$ cat config.mk
export PLATFORM = asap7
export DESIGN_NAME = aes_rx_ctrl_flat
export DESIGN_NICKNAME = d
export VERILOG_FILES = /design/src/rtl/aes_ctrl_pkg.sv /design/src/rtl/aes_rx_ctrl_if.sv /design/src/rtl/aes_rx_ctrl_byte_collector.sv /design/src/rtl/aes_rx_ctrl.sv /design/src/flat_wrapper.sv
export SDC_FILE = /design/constraint.sdc
export NUM_CORES = 1
export LEC_CHECK = 0
export BUFFER_PORTS_ARGS = -buffer_cell BUFx4_ASAP7_75t_R
export CORE_MARGIN = 2
export CORE_UTILIZATION = 57
export CORNER = BC
export CTS_CLUSTER_SIZE = 16
export DETAILED_ROUTE_END_ITERATION = 16
export MAX_ROUTING_LAYER = M5
export PLACE_DENSITY = 0.83
export SLEW_MARGIN = 15
export SYNTH_ARGS = -nofsm -noshare
export SYNTH_HDL_FRONTEND = slang
export SYNTH_SLANG_ARGS = --single-unit
$ cat constraint.sdc
# times in ps, capacitances in fF
create_clock -name CLK -period 280 [get_ports CLK]
set_input_delay 0 -clock CLK [delete_from_list [all_inputs] [get_ports CLK]]
set_output_delay 0 -clock CLK [all_outputs]
set_load 2 [all_outputs]
$ cat src/rtl/aes_ctrl_pkg.sv
// Shared constants for the AES receive controller.
// State encoding and block geometry used by the FSM and collector.
package aes_ctrl_pkg;

    localparam int BYTES_PER_BLOCK = 16;
    localparam int BLOCK_W         = 128;

    localparam logic [1:0] S_KEY   = 2'd0;
    localparam logic [1:0] S_DATA  = 2'd1;
    localparam logic [1:0] S_START = 2'd2;
    localparam logic [1:0] S_WAIT  = 2'd3;

    typedef logic [BLOCK_W-1:0] block_t;

endpackage

$ cat src/rtl/aes_rx_ctrl_if.sv
// UART-side and AES-side signal bundle for aes_rx_ctrl.
// master drives the byte stream and core status, slave is the controller.
interface aes_rx_ctrl_if;
    import aes_ctrl_pkg::*;

    logic       Rx_DV_in;
    logic [7:0] Rx_Byte_in;
    logic       Key_Reload_in;
    logic       AES_Ready_in;
    logic       AES_Done_in;
    block_t     Key_out;
    block_t     Data_out;
    logic       Start_out;
    logic       Key_Valid_out;
    logic       Busy_out;
    logic       Overrun_out;
    logic       Timeout_out;

    modport master (
        output Rx_DV_in, Rx_Byte_in, Key_Reload_in,
        output AES_Ready_in, AES_Done_in,
        input  Key_out, Data_out, Start_out,
        input  Key_Valid_out, Busy_out, Overrun_out, Timeout_out
    );

    modport slave (
        input  Rx_DV_in, Rx_Byte_in, Key_Reload_in,
        input  AES_Ready_in, AES_Done_in,
        output Key_out, Data_out, Start_out,
        output Key_Valid_out, Busy_out, Overrun_out, Timeout_out
    );

endinterface

$ cat src/rtl/aes_rx_ctrl_byte_collector.sv
// Shift register, byte counter and inter-byte idle timer.
// Flags the 16th byte and discards a stalled partial block.
module byte_collector
    import aes_ctrl_pkg::*;
#(
    parameter int TIMEOUT_CLKS    = 20000,
    parameter int BYTES_PER_BLOCK = 16
) (
    input  logic       clk,
    input  logic       rst,
    input  logic       en,
    input  logic       accept,
    input  logic       clear,
    input  logic [7:0] rx_byte,
    output logic       block_done,
    output block_t     word,
    output logic [3:0] count,
    output logic       timeout
);

    localparam int         TW   = $clog2(TIMEOUT_CLKS + 1);
    localparam logic [TW-1:0] TMAX = TW'(TIMEOUT_CLKS - 1);
    localparam logic [3:0] LAST = 4'(BYTES_PER_BLOCK - 1);

    block_t        shift;
    logic [TW-1:0] timer;

    assign word       = {shift[BLOCK_W-9:0], rx_byte};
    assign block_done = accept && (count == LAST);
    // A byte landing on the expiry cycle wins over the timeout.
    assign timeout    = en && !accept && (count != '0) && (timer == TMAX);

    always_ff @(posedge clk) begin
        if (rst) begin
            shift <= '0;
            count <= '0;
            timer <= '0;
        end else if (clear) begin
            count <= '0;
            timer <= '0;
        end else if (accept) begin
            shift <= word;
            count <= block_done ? '0 : count + 4'd1;
            timer <= '0;
        end else if (timeout) begin
            shift <= '0;
            count <= '0;
            timer <= '0;
        end else if (en && (count != '0)) begin
            timer <= timer + 1'b1;
        end
    end

endmodule

$ cat src/rtl/aes_rx_ctrl.sv
// Receive controller: assembles UART bytes into AES key/data blocks
// and sequences start/done handshakes with the AES core.
module aes_rx_ctrl
    import aes_ctrl_pkg::*;
#(
    parameter int TIMEOUT_CLKS    = 20000,
    parameter int BYTES_PER_BLOCK = aes_ctrl_pkg::BYTES_PER_BLOCK
) (
    input logic          CLK,
    input logic          RST,
    aes_rx_ctrl_if.slave bus
);

    logic [1:0] state;
    logic       collecting;
    logic       accept;
    logic       clear;
    logic       block_done;
    logic       timeout;
    block_t     word;
    logic [3:0] count;

    block_t key_q;
    block_t data_q;
    logic   start_q;
    logic   kv_q;
    logic   ovr_q;
    logic   tmo_q;

    assign collecting = (state == S_KEY) || (state == S_DATA);
    assign accept     = bus.Rx_DV_in && collecting;
    assign clear      = (state == S_WAIT) && bus.AES_Done_in;

    byte_collector #(
        .TIMEOUT_CLKS   (TIMEOUT_CLKS),
        .BYTES_PER_BLOCK(BYTES_PER_BLOCK)
    ) u_collector (
        .clk       (CLK),
        .rst       (RST),
        .en        (collecting),
        .accept    (accept),
        .clear     (clear),
        .rx_byte   (bus.Rx_Byte_in),
        .block_done(block_done),
        .word      (word),
        .count     (count),
        .timeout   (timeout)
    );

    always_ff @(posedge CLK) begin
        if (RST) begin
            state   <= S_KEY;
            key_q   <= '0;
            data_q  <= '0;
            start_q <= 1'b0;
            kv_q    <= 1'b0;
            ovr_q   <= 1'b0;
            tmo_q   <= 1'b0;
        end else begin
            start_q <= 1'b0;
            tmo_q   <= timeout;
            if (bus.Rx_DV_in && !collecting)
                ovr_q <= 1'b1;
            unique case (state)
                S_KEY: begin
                    if (block_done) begin
                        key_q <= word;
                        kv_q  <= 1'b1;
                        state <= S_DATA;
                    end
                end
                S_DATA: begin
                    if (block_done) begin
                        data_q <= word;
                        state  <= S_START;
                    end else if (bus.Key_Reload_in && (count == '0)
                                 && !bus.Rx_DV_in) begin
                        kv_q  <= 1'b0;
                        state <= S_KEY;
                    end
                end
                S_START: begin
                    if (bus.AES_Ready_in) begin
                        start_q <= 1'b1;
                        state   <= S_WAIT;
                    end
                end
                S_WAIT: begin
                    if (bus.AES_Done_in)
                        state <= S_DATA;
                end
                default: state <= S_KEY;
            endcase
        end
    end

    assign bus.Key_out       = key_q;
    assign bus.Data_out      = data_q;
    assign bus.Start_out     = start_q;
    assign bus.Key_Valid_out = kv_q;
    assign bus.Busy_out      = (state == S_START) || (state == S_WAIT);
    assign bus.Overrun_out   = ovr_q;
    assign bus.Timeout_out   = tmo_q;

endmodule

$ cat src/flat_wrapper.sv
// flat-port wrapper written by rule: the top's interface ports become plain ports
module aes_rx_ctrl_flat import aes_ctrl_pkg::*;
#(
    parameter int TIMEOUT_CLKS    = 20000,
    parameter int BYTES_PER_BLOCK = aes_ctrl_pkg::BYTES_PER_BLOCK
)
  (CLK, RST, bus_Rx_DV_in, bus_Rx_Byte_in, bus_Key_Reload_in, bus_AES_Ready_in, bus_AES_Done_in, bus_Key_out, bus_Data_out, bus_Start_out, bus_Key_Valid_out, bus_Busy_out, bus_Overrun_out, bus_Timeout_out);
  aes_rx_ctrl_if bus_i ();
  input logic CLK;
  input logic RST;
  input wire logic [$bits(bus_i.Rx_DV_in)-1:0] bus_Rx_DV_in;
  input wire logic [$bits(bus_i.Rx_Byte_in)-1:0] bus_Rx_Byte_in;
  input wire logic [$bits(bus_i.Key_Reload_in)-1:0] bus_Key_Reload_in;
  input wire logic [$bits(bus_i.AES_Ready_in)-1:0] bus_AES_Ready_in;
  input wire logic [$bits(bus_i.AES_Done_in)-1:0] bus_AES_Done_in;
  output wire logic [$bits(bus_i.Key_out)-1:0] bus_Key_out;
  output wire logic [$bits(bus_i.Data_out)-1:0] bus_Data_out;
  output wire logic [$bits(bus_i.Start_out)-1:0] bus_Start_out;
  output wire logic [$bits(bus_i.Key_Valid_out)-1:0] bus_Key_Valid_out;
  output wire logic [$bits(bus_i.Busy_out)-1:0] bus_Busy_out;
  output wire logic [$bits(bus_i.Overrun_out)-1:0] bus_Overrun_out;
  output wire logic [$bits(bus_i.Timeout_out)-1:0] bus_Timeout_out;
  assign bus_i.Rx_DV_in = bus_Rx_DV_in;
  assign bus_i.Rx_Byte_in = bus_Rx_Byte_in;
  assign bus_i.Key_Reload_in = bus_Key_Reload_in;
  assign bus_i.AES_Ready_in = bus_AES_Ready_in;
  assign bus_i.AES_Done_in = bus_AES_Done_in;
  assign bus_Key_out = bus_i.Key_out;
  assign bus_Data_out = bus_i.Data_out;
  assign bus_Start_out = bus_i.Start_out;
  assign bus_Key_Valid_out = bus_i.Key_Valid_out;
  assign bus_Busy_out = bus_i.Busy_out;
  assign bus_Overrun_out = bus_i.Overrun_out;
  assign bus_Timeout_out = bus_i.Timeout_out;
  aes_rx_ctrl #(.TIMEOUT_CLKS(TIMEOUT_CLKS), .BYTES_PER_BLOCK(BYTES_PER_BLOCK)) u_core (.CLK(CLK), .RST(RST), .bus(bus_i));
endmodule
Yosys cells after proc, flatten, opt, wreduce, memory -nomap -nowiden
Index checks and enable logic that the tools add are counted.
- register bits: 401
- input bits: 14
- output and inout port bits: 261
- logic and storage cells: 69
- $add $sub $neg: 2
- eq/ne operators: 11
- mux-type cells: 16
- bitwise operators: 2
- reduce and logical (&&, ||, !) cells: 28
- operator list (kind ; count):
    2-to-1 mux 120 bit ; 2
    adder 15 x 1 -> 15 bit, second input constant ; 1
    == test 15 bit, second input constant ; 1
    2-to-1 mux 4 bit ; 3
    logical AND 1 bit ; 10
    2-to-1 mux 2 bit ; 5
    inequality test 2 bit, second input constant ; 5
    one-hot mux 2 bit (4 select lines) ; 1
    AND reduction 4 bit ; 2
    AND reduction 2 bit ; 3
    adder 4 x 1 -> 4 bit, second input constant ; 1
    == test 2 bit, second input constant ; 2
    == test 4 bit, second input constant ; 1
    logical NOT 4 bit ; 1
    2-to-1 mux 1 bit ; 4
    nonzero test 2 bit ; 2
    nonzero test 4 bit ; 1
    OR reduction 2 bit ; 2
    OR reduction 4 bit ; 1
    logical NOT 1 bit ; 3
    inequality test 3 bit, second input constant ; 1
    == test 2 x 1 -> 1 bit, second input constant ; 1
    logical NOT 2 bit ; 1
    logical OR 1 bit ; 2
    other kinds (2) ; 3

Depth between registers and ports, before layout
Gate-level depths: netlist of the first run.
- word-level depth: 9
- mapped depth: 8
- mapped depth without buffers: 4

Hierarchy
A second synthesis of the first run with hierarchy kept.
- cells, all modules: 1952
- area, all modules: 248.385 um2
- modules (own cells, without submodules) (module ; times used ; cells each ; area an instance (um2) ; sequential area each (um2)):
    aes_rx_ctrl ; 1 ; 1160 ; 151.603 ; 76.399
    byte_collector ; 1 ; 792 ; 96.782 ; 40.532

Worst setup path before layout of the first run
Ideal clock, no wire load.
- path kind: register to register
- from: register u_core.u_collector.count[2]
- to: register u_core.u_collector.count[3]
- setup time: 10.1 ps
- data arrival time: 207.9 ps
- data required time: 269.9 ps
- slack: 62.0 ps
- stages on the path, launching flop included: 9
- path buffers: 4
- clock period less this slack: 218.0 ps
- path through: DFFHQNx1 -> AND4x1 -> BUFx2 -> OR4x1 -> BUFx6f -> OA21x2 -> BUFx6f -> BUFx6f -> OA211x2
- word-level cells in the longest chain between the ends: 4
- elaborated cells between the ends (all ways): 9
- those cells by class: add/sub: 1; eq/ne: 1; mux: 2; reduce/logical: 5
- ends and longest elaborated chain (what ; line ; source):
    start, declared ; aes_rx_ctrl_byte_collector.sv:17 ; output logic [3:0] count,
    start signal, assigned ; aes_rx_ctrl_byte_collector.sv:43 ; count <= block_done ? '0 : count + 4'd1;
    parallel branches: the longest is 4 deep, another holds adder 4 x 1 -> 4 bit ; - ;
Several ways; the timed one is not identified.
A chain may end at the register's enable or synchronous reset.

Worst setup path after layout of the first run
- from: register u_core.u_collector.timer[9]
- to: register u_core.u_collector.shift[6]
- word-level cells in the longest chain between the ends: 4
- ends and longest elaborated chain (what ; line ; source):
    start, declared ; aes_rx_ctrl_byte_collector.sv:26 ; logic [TW-1:0] timer;
    start signal, assigned ; aes_rx_ctrl_byte_collector.sv:50 ; timer <= timer + 1'b1;
    == test 15 bit ; aes_rx_ctrl_byte_collector.sv:31 ; assign timeout = en && !accept && (count != '0) && (timer == TMAX);
    logical AND 1 bit ; aes_rx_ctrl_byte_collector.sv:31 ;
    nonzero test 2 bit (no line) ; - ;
    AND reduction 2 bit (no line) ; - ;
    end signal, assigned ; aes_rx_ctrl_byte_collector.sv:42 ; shift <= word;
    end, declared ; aes_rx_ctrl_byte_collector.sv:25 ; block_t shift;
Every way passes these cells.

==> impl_metrics.json, run 1 <==
{
  "status": "completed",
  "p_leak_nw": 188,
  "path_depth": 6,
  "cts_root_buf": "BUFx4",
  "gp_congestion": 0.633,
  "start_kind": "register",
  "crit_type": "register to register",
  "viasPerCell": 7.28,
  "m2_length_um": 1870,
  "ys_seq_elements": 401,
  "htreeDepth": 2,
  "max_cap_viol_count": 0,
  "cts_resized": 0,
  "drive_gt1_frac": 0.364,
  "required_ps": 349,
  "dieArea_um2": 581,
  "worstPathArrival_ps": 315,
  "r2r_end": "u_core.u_collector.shift[6]$_SDFFE_PP0P_",
  "grtUsagem4": 0.0427,
  "clk_latency_ps": 76,
  "m3WireLength_um": 2460,
  "hpwlAfterDp_um": 3520,
  "worst_pin_slew_ps": 162,
  "fmaxAchievable_mhz": 4070,
  "ant_nets": 0,
  "crit_start": "u_core.u_collector.timer[9]$_SDFFE_PP0P_",
  "slowest_stage": "DFFHQNx1",
  "grt.m3_usage": 0.203,
  "num_vias": 16235,
  "rr_startpoint": "u_core.u_collector.timer[9]$_SDFFE_PP0P_",
  "cts_tree": "done",
  "grt_max_degree": 154,
  "clk_pin_slew_ps": 13,
  "fin_tns_setup_ps": 0,
  "worstPathCellList": "OR5x1 -> OR4x1 -> OA21x2 -> BUFx6f -> AO32x1 -> BUFx2",
  "min_path_type": "input port to register",
  "overflow": 0,
  "drc_errors": 0,
  "yosysTopAreaCellShare": 0.507,
  "final_util": 0.693,
  "clock_sinks": 401,
  "path_max_fanout": 31,
  "cpPeakStageDelay_ps": 53,
  "clockBufferDepth": 3,
  "reg2regPathDepth": 6,
  "initialDrtViolationCount": 679,
  "yosys.area.top_type": "DFFHQNx1",
  "grt.busiest_layer": "M2",
  "end_kind": "register",
  "syn-num-nets": 1776,
  "ctsHoldBuffers": 74,
  "slew-limit-headroom": 0.495,
  "dr_wl_m4_um": 658,
  "peakVddDrop_uv": 5090,
  "synthCells": 1762,
  "coreArea_um2": 395,
  "seq_area_frac_synth": 0.507,
  "yosys-top-cells-area": "DFFHQNx1 (51%), OA211x2 (13%), NAND2x1 (9.5%), INVx1 (7.6%), AO32x1 (6.1%)",
  "synth.distinct_cells": 27,
  "post-cts-setup-buffer-count": 0,
  "fin_ws_ps": 34.6,
  "rows": 73,
  "hold_viol": 0,
  "grt_first_pass_wirelength_um": 7990,
  "avgSynthCellArea_um2": 0.131,
  "setup_violations": 0,
  "port_buffers": 274,
  "slew_violations": 0,
  "grt_pass1_vias": 14842,
  "reg2reg_slack_ps": 35,
  "routed_wirelength_um": 5180,
  "drt_pre_antenna_iters": 4,
  "crit_family": "compound AO/OA/AOI/OAI gates",
  "start_util": 0.584,
  "die_x_um": 24.1,
  "rsz0062_at_grt": "no",
  "io_pins": 275,
  "wl_per_cell_um": 2.32,
  "die_h_um": 24.1,
  "place_ws_ps": 47.1,
  "fin_worst_skew_ps": 4.91,
  "fin_nets": 2069,
  "post-route-period-util": 0.876,
  "cp-endpoint": "u_core.u_collector.shift[6]$_SDFFE_PP0P_",
  "grt_usage": 0.135,
  "cts_buffers": 45,
  "num_antenna_cells": 0,
  "grt_use_m2": 0.235,
  "syn_area_um2": 231,
  "layout_min_cycle_time_ps": 245,
  "area_delta_synth_final_pct": 18.7,
  "critPathBufInv": 2,
  "p_per_area_mw_per_mm2": 15000,
  "yosysWarnings": 1,
  "whs_ps": 4.69
}
## power breakdown
group | leakage [nW] | internal (W) | switching, W
combinational | 112 | 0.0000437 | 0.0000815
sequential | 66.1 | 0.00217 | 0.00000539
clock | 9.99 | 0.00104 | 0.000757
## metrics by stage
step	cells	area [um2]	power (W)
3_5_place_dp	2077	256	0.00234
2_1_floorplan	1762	231	0.00234
5_1_grt	2231	274	0.00418
4_1_cts	2228	273	0.00410
6_report	2231	274	0.00410
3_3_place_gp	2077	256	0.00234
## how the worst min path moves through the flow
| stage | depth (start not counted) | endpoint | from | slack [ps] |
|---|---|---|---|---|
| 2_1_floorplan | 1 | u_core.bus.Start_out$_SDFF_PP0_ | bus_AES_Ready_in | 0.7 |
| 3_3_place_gp | 2 | u_core.bus.Start_out$_SDFF_PP0_ | bus_AES_Ready_in | 20 |
| 3_5_place_dp | 2 | u_core.bus.Start_out$_SDFF_PP0_ | bus_AES_Ready_in | 20 |
| 4_1_cts | 6 | u_core.bus.Key_Valid_out$_SDFFE_PP0P_ | bus_Key_Reload_in | 0.8 |
| 5_1_grt | 6 | u_core.bus.Key_Valid_out$_SDFFE_PP0P_ | bus_Key_Reload_in | 0.8 |
| 6_report | 6 | u_core.bus.Key_Valid_out$_SDFFE_PP0P_ | bus_Key_Reload_in | 5 |
## layout make-up
class,instances,area [um2]
repair buffers,388,38.2
well taps,146,4.26
clock buffers,75,11.6
fillers,1860,121
inverters,399,17.5
flip-flops and latches,401,117
multi-input cells,820,85.0
clock inverters,2,0.175
## logic make-up (layout without fill, tap and decap cells)
kind of cell / Yosys count / after routing / synth area share
buffers and inverters: 541 / 864 / 0.124
AO/OA/AOI/OAI: 407 / 407 / 0.208
XOR/XNOR: 2 / 2 / 0.00139
AND/OR/NAND/NOR: 411 / 411 / 0.159
flip-flops: 401 / 401 / 0.507
## tightest hold or removal path: stages
cell and delay [ps]:
BUFx2 10, BUFx4 16, BUFx2 13, AND5x1 31, OA21x2 17, NOR2x1 6
## layer usage
metal  up-vias  share of wire
M5           0          0.038
M1        6353              -
M6           0              0
M7           -              0
M4         202           0.13
M3        1144           0.47
M2        8536           0.36
## state kept, by name, indices dropped and copies added, names as in the netlist
register	flops
u_core.state	2
u_core.bus.Overrun_out	1
u_core.bus.Key_Valid_out	1
u_core.bus.Timeout_out	1
u_core.u_collector.count	4
u_core.u_collector.timer	15
u_core.u_collector.shift	120
u_core.bus.Start_out	1
u_core.bus.Data_out	128
u_core.bus.Key_out	128
## placed cells by master, fill, tap and decap left out, types with 17 or more instances in the layout
master	count
BUFx2	87
NAND2x1	251
NOR2x1	95
BUFx8	42
AO32x1	120
BUFx4	279
DFFHQNx1	401
BUFx3	23
OA211x2	260
AND3x1	17
INVx1	398
## cell usage after synthesis
| library cell | n |
|---|---|
| AND4x1 | 4 |
| OA21x2 | 5 |
| AND3x1 | 17 |
| OR3x1 | 7 |
| XNOR2x2 | 1 |
| OR5x1 | 6 |
| OAI21x1 | 4 |
| AND2x2 | 6 |
| INVx1 | 399 |
| OA211x2 | 260 |
| DFFHQNx1 | 401 |
| NOR2x1 | 95 |
| OR4x1 | 11 |
| AO31x2 | 6 |
| AO32x1 | 120 |
| OR2x2 | 9 |
| XOR2x2 | 1 |
| NOR3x1 | 3 |
| NAND2x1 | 251 |
| BUFx2 | 131 |
| AND5x1 | 1 |
| AO21x1 | 8 |
| AOI21x1 | 2 |
| NAND3x1 | 1 |
| BUFx6f | 11 |
| AO22x1 | 1 |
| OA31x2 | 1 |
Power figures use the tool's default switching activity.
==> inputs of run 2 (changes only) <==
CORE_UTILIZATION = 35   (was 57)
PLACE_DENSITY = 0.57   (was 0.83)
==> run 2 against run 1 <==
Against the previous run: sequential cell count unchanged; sequential share of layout area hardly changed; largest cell class unchanged; first-iteration DRC count decreased by 12%; non-clock buffer count up 2; fmax is 7.9% lower; sequential power hardly changed.
==> impl_metrics.json, run 2 (synthesized netlist as in run 1, its figures left out) <==
{
  "holdPathStages": 8,
  "placed_area_um2": 259,
  "ant_nets": 0,
  "worst_pin_slew_ps": 187,
  "drc_errors": 0,
  "htreeDepth": 1,
  "p_int_w": 0.00313,
  "slew_violations": 0,
  "gp_congestion": 0.604,
  "hold_viol": 0,
  "hpwlAfterDp_um": 3850,
  "path_depth": 6,
  "p_per_area_mw_per_mm2": 14600,
  "netSwitchingFraction": 0.216,
  "overflow": 0,
  "cts_resized": 0,
  "path_max_fanout": 60,
  "slew-limit-headroom": 0.416,
  "routed_wirelength_um": 5660,
  "final_common_cell": "DFFHQNx1",
  "end_kind": "register",
  "rows": 94,
  "post-route-period-util": 0.952,
  "fin_ws_ps": 13.4,
  "crit_family": "simple AND/OR/NAND/NOR gates",
  "seqPwrFrac": 0.546,
  "viasPerCell": 6.96,
  "worstPathArrival_ps": 332,
  "die_x_um": 29.7,
  "fin_worst_skew_ps": 8.72,
  "drt_pre_antenna_iters": 6,
  "power_frac_comb": 0.031,
  "cts_buffers": 29,
  "fin_nets": 2055,
  "clk_latency_ps": 77,
  "start_kind": "register",
  "pwr-share-clk": 0.423,
  "area_delta_synth_final_pct": 18.8,
  "fin_tns_setup_ps": 0,
  "clockBufferDepth": 3,
  "critPathBufInv": 2,
  "cpPeakStageDelay_ps": 50,
  "p_switching_w": 0.000864,
  "io_pins": 275,
  "grt_max_degree": 125,
  "clk_pin_slew_ps": 13,
  "port_buffers": 274,
  "slowest_stage": "DFFHQNx1",
  "coreArea_um2": 650,
  "initialDrtViolationCount": 595,
  "worstPathCellList": "AND4x1 -> OR4x1 -> OA21x2 -> BUFx6f -> AO32x1 -> BUFx2",
  "setup_violations": 0,
  "cts_root_buf": "BUFx8",
  "clock_sinks": 401,
  "drive_gt1_frac": 0.350,
  "num_vias": 15850,
  "grt_pass1_vias": 14411,
  "rsz0062_at_grt": "no",
  "layout_min_cycle_time_ps": 267,
  "max_cap_viol_count": 0,
  "cts_tree": "done",
  "reg2regPathDepth": 6,
  "crit_type": "register to register",
  "min_path_type": "input port to register",
  "status": "completed",
  "num_antenna_cells": 0,
  "peakVddDrop_uv": 5240,
  "start_util": 0.355,
  "mostFrequentLayoutCells": "DFFHQNx1 (401), INVx1 (398), BUFx4 (274)",
  "fmaxAchievable_mhz": 3750,
  "wl_per_cell_um": 2.49,
  "required_ps": 345,
  "fin_area_um2": 274,
  "p_leak_nw": 188,
  "grt_first_pass_wirelength_um": 8470,
  "grt_usage": 0.0959,
  "die_h_um": 29.7,
  "finalPower_w": 0.00399,
  "place_ws_ps": 41.1,
  "dieArea_um2": 880
}
run 2: worst register-to-register path, stage by stage, from the launching register on:
cell      delay, ps
DFFHQNx1         50
AND4x1           38
OR4x1            36
OA21x2           29
BUFx6f           27
AO32x1           64
BUFx2            14
run 2: what timing repair did:
action                                 in CTS  in global routing
endpoints found under the hold margin      64                 33
setup buffers                               0                  0
hold buffers                               71                  6
run 2: final cells by class:
type,instances,area [um2]
clock inverter,1,0.379
inverter,399,17.5
sequential,401,117
multi-input combinational,820,85.0
tap,236,6.88
clock buffer,30,8.94
fill,3169,376
timing repair buffer,390,38.2
run 2: metrics by stage:
step                      cells  hold slack [ps]   util
after global routing       2277             7.90  0.421
after CTS                  2270            0.788  0.420
after global placement     2168             21.1  0.398
final                      2277             10.5  0.421
after detailed placement   2168             21.1  0.398
after floorplan            1762            0.693      -
run 2: layer usage:
layer | wire length [um] | GRT usage | up-vias
M1 | - | - | 6295
M2 | 2430 | 0.177 | 8622
M3 | 2520 | 0.137 | 754
M4 | 492 | 0.0298 | 179
M5 | 219 | 0.0176 | 0
M6 | 0 | - | 0
M7 | 0 | - | -
run 2: final timing paths:
check / endpoint / slack [ps] / from
hold / removal: u_core.state[1]$_SDFFE_PP0P_ / 10 / bus_AES_Done_in
hold reg to reg: u_core.u_collector.timer[4]$_SDFFE_PP0P_ / 46 / u_core.u_collector.timer[4]$_SDFFE_PP0P_
setup reg to reg: u_core.u_collector.shift[2]$_SDFFE_PP0P_ / 13 / u_core.u_collector.count[2]$_SDFFE_PP0P_
setup / recovery: u_core.u_collector.shift[2]$_SDFFE_PP0P_ / 13 / u_core.u_collector.count[2]$_SDFFE_PP0P_
run 2: power by group through the flow:
stage | clock network, W | registers (W) | logic, W
2_1_floorplan | 0 | 0.00224 | 0.0000924
3_3_place_gp | 0 | 0.00224 | 0.0000992
3_5_place_dp | 0 | 0.00224 | 0.0000996
4_1_cts | 0.00172 | 0.00218 | 0.000120
5_1_grt | 0.00177 | 0.00217 | 0.000130
6_report | 0.00169 | 0.00218 | 0.000124
==> inputs of run 3 (changes only) <==
--- a/config.mk
+++ b/config.mk
@@ -7,4 +7,6 @@
 export LEC_CHECK = 0
 export BUFFER_PORTS_ARGS = -buffer_cell BUFx4_ASAP7_75t_R
+export CELL_PAD_IN_SITES_DETAIL_PLACEMENT = 0
+export CELL_PAD_IN_SITES_GLOBAL_PLACEMENT = 1
 export CORE_MARGIN = 2
 export CORE_UTILIZATION = 35
@@ -13,5 +15,5 @@
 export DETAILED_ROUTE_END_ITERATION = 16
 export MAX_ROUTING_LAYER = M5
-export PLACE_DENSITY = 0.57
+export PLACE_DENSITY = 0.68
 export SLEW_MARGIN = 15
 export SYNTH_ARGS = -nofsm -noshare
==> constraint.sdc (replaced) <==
# times in ps, capacitances in fF
create_clock -name CLK -period 280 [get_ports CLK]
set_input_delay 56 -clock CLK [delete_from_list [all_inputs] [get_ports CLK]]
set_output_delay 56 -clock CLK [all_outputs]
set_load 2 [all_outputs]
==> run 3 against run 2 <==
Against the previous run: combinational power shrank 13%; design area decreased by 1.5%; fmax grew 1.2%; die area unchanged; total power hardly changed; global-route usage decreased by 0.26 points; worst setup slack gained 3.1 ps; routed wire length fell by 2.7%; core utilization shrank 0.65 points; first-iteration DRC count up 16%; register-to-register slack improved by 28 ps; sequential power is essentially flat.
==> impl_metrics.json, run 3 (synthesized netlist as in run 1, its figures left out) <==
{
  "p_switching_w": 0.000867,
  "min_path_type": "input port to register",
  "overflow": 0,
  "port_buffers": 274,
  "fmaxAchievable_mhz": 3800,
  "routed_wirelength_um": 5510,
  "area_delta_synth_final_pct": 16.9,
  "post-route-period-util": 0.941,
  "place_ws_ps": 31.5,
  "grt_max_degree": 278,
  "final_common_cell": "DFFHQNx1",
  "dieArea_um2": 880,
  "die_x_um": 29.7,
  "dr_wl_m4_um": 555,
  "crit_type": "input port to register",
  "clk_latency_ps": 77,
  "htreeDepth": 1,
  "p_int_w": 0.00313,
  "drt_pre_antenna_iters": 6,
  "ant_nets": 0,
  "required_ps": 346,
  "fill_cells": 3154,
  "coreArea_um2": 650,
  "cts_tree": "done",
  "hold_viol": 0,
  "rows": 94,
  "max_cap_viol_count": 0,
  "cts_resized": 0,
  "start_kind": "input port",
  "initialDrtViolationCount": 689,
  "slew_violations": 0,
  "wl_per_cell_um": 2.49,
  "layout_min_cycle_time_ps": 263,
  "setup_violations": 0,
  "hpwlAfterDp_um": 3790,
  "rsz0062_at_grt": "no",
  "grt_pass1_vias": 13987,
  "mostFrequentLayoutCells": "DFFHQNx1 (401), INVx1 (398), BUFx4 (274)",
  "num_antenna_cells": 0,
  "end_kind": "register",
  "io_pins": 275,
  "fin_tns_setup_ps": 0,
  "worstPathArrival_ps": 330,
  "clockBufferDepth": 3,
  "slew-limit-headroom": 0.153,
  "m3WireLength_um": 2430,
  "path_max_fanout": 152,
  "peakVddDrop_uv": 5890,
  "drive_gt1_frac": 0.329,
  "clock_sinks": 401,
  "p_per_area_mw_per_mm2": 14800,
  "cts_buffers": 29,
  "fin_ws_ps": 16.6,
  "grt_first_pass_wirelength_um": 8240,
  "holdPathStages": 3,
  "die_h_um": 29.7,
  "clk_pin_slew_ps": 13,
  "status": "completed",
  "fin_worst_skew_ps": 8.48,
  "worst_pin_slew_ps": 271,
  "gp_congestion": 0.618,
  "start_util": 0.355,
  "num_vias": 15524,
  "viasPerCell": 7.01,
  "m2_length_um": 2360,
  "grt_usage": 0.0933,
  "drc_errors": 0,
  "fin_nets": 1991,
  "finalPower_w": 0.00399,
  "cts_root_buf": "BUFx8",
  "netSwitchingFraction": 0.217,
  "p_leak_nw": 185,
  "reg2regPathDepth": 6,
  "pwr-share-clk": 0.428,
  "power_frac_comb": 0.027,
  "seqPwrFrac": 0.545
}
[run 3: changes by cell type in the layout (fill, tap and decap cells not counted), sizes merged]
cell and delta:
BUF -64, INV +1
[run 3: cell type report]
cell class / count / area (um2) / area share
Clock inverter: 2 / 0.554 / 0.00206
Clock buffer: 30 / 8.98 / 0.0333
Multi-Input combinational cell: 820 / 85.0 / 0.315
Sequential cell: 401 / 117 / 0.434
Inverter: 399 / 17.5 / 0.0648
Tap cell: 236 / 6.88 / 0.0255
Timing Repair Buffer: 326 / 33.7 / 0.125
[run 3: power groups by stage]
stage               clock (W)  combinational [W]  sequential, W
floorplan                   0          0.0000924        0.00224
global placement            0           0.000104        0.00224
detailed placement          0           0.000104        0.00224
CTS                   0.00174           0.000107        0.00218
global route          0.00180           0.000114        0.00218
finish                0.00171           0.000108        0.00218
[run 3: metrics by stage]
stage / cell area (um2) / hold slack [ps] / utilization / instances
3_5_place_dp: 259 / 45.2 / 0.399 / 2172
5_1_grt: 270 / 2.54 / 0.415 / 2214
3_3_place_gp: 259 / 45.2 / 0.399 / 2172
2_1_floorplan: 231 / 44.2 / - / 1762
6_report: 270 / 7.17 / 0.415 / 2214
4_1_cts: 269 / 3.88 / 0.414 / 2213
[run 3: timing repair]
item,4_1_cts,5_1_grt
endpoints found under the hold margin,9,0
setup buffers,0,0
hold buffers,9,0
[run 3: worst max-delay path, cell delays in order]
cell	delay, ps
BUFx4	19
INVx3	10
BUFx24	22
BUFx16f	35
OA211x2	84
[run 3: worst paths after layout]
check / startpoint / endpoint / slack [ps]
max: RST / u_core.bus.Data_out[90]$_SDFFE_PP0P_ / 17
min: bus_AES_Done_in / u_core.state[1]$_SDFFE_PP0P_ / 7
max reg2reg: u_core.u_collector.count[0]$_SDFFE_PP0P_ / u_core.bus.Data_out[116]$_SDFFE_PP0P_ / 41
min reg2reg: u_core.u_collector.timer[4]$_SDFFE_PP0P_ / u_core.u_collector.timer[4]$_SDFFE_PP0P_ / 46
[run 3: metal layers]
| layer | vias to the layer above | share of wire | track usage |
|---|---|---|---|
| M1 | 6168 | - | - |
| M4 | 174 | 0.10 | 0.0324 |
| M6 | 0 | 0 | - |
| M2 | 8394 | 0.43 | 0.173 |
| M3 | 788 | 0.44 | 0.132 |
| M5 | 0 | 0.030 | 0.0143 |
| M7 | - | 0 | - |
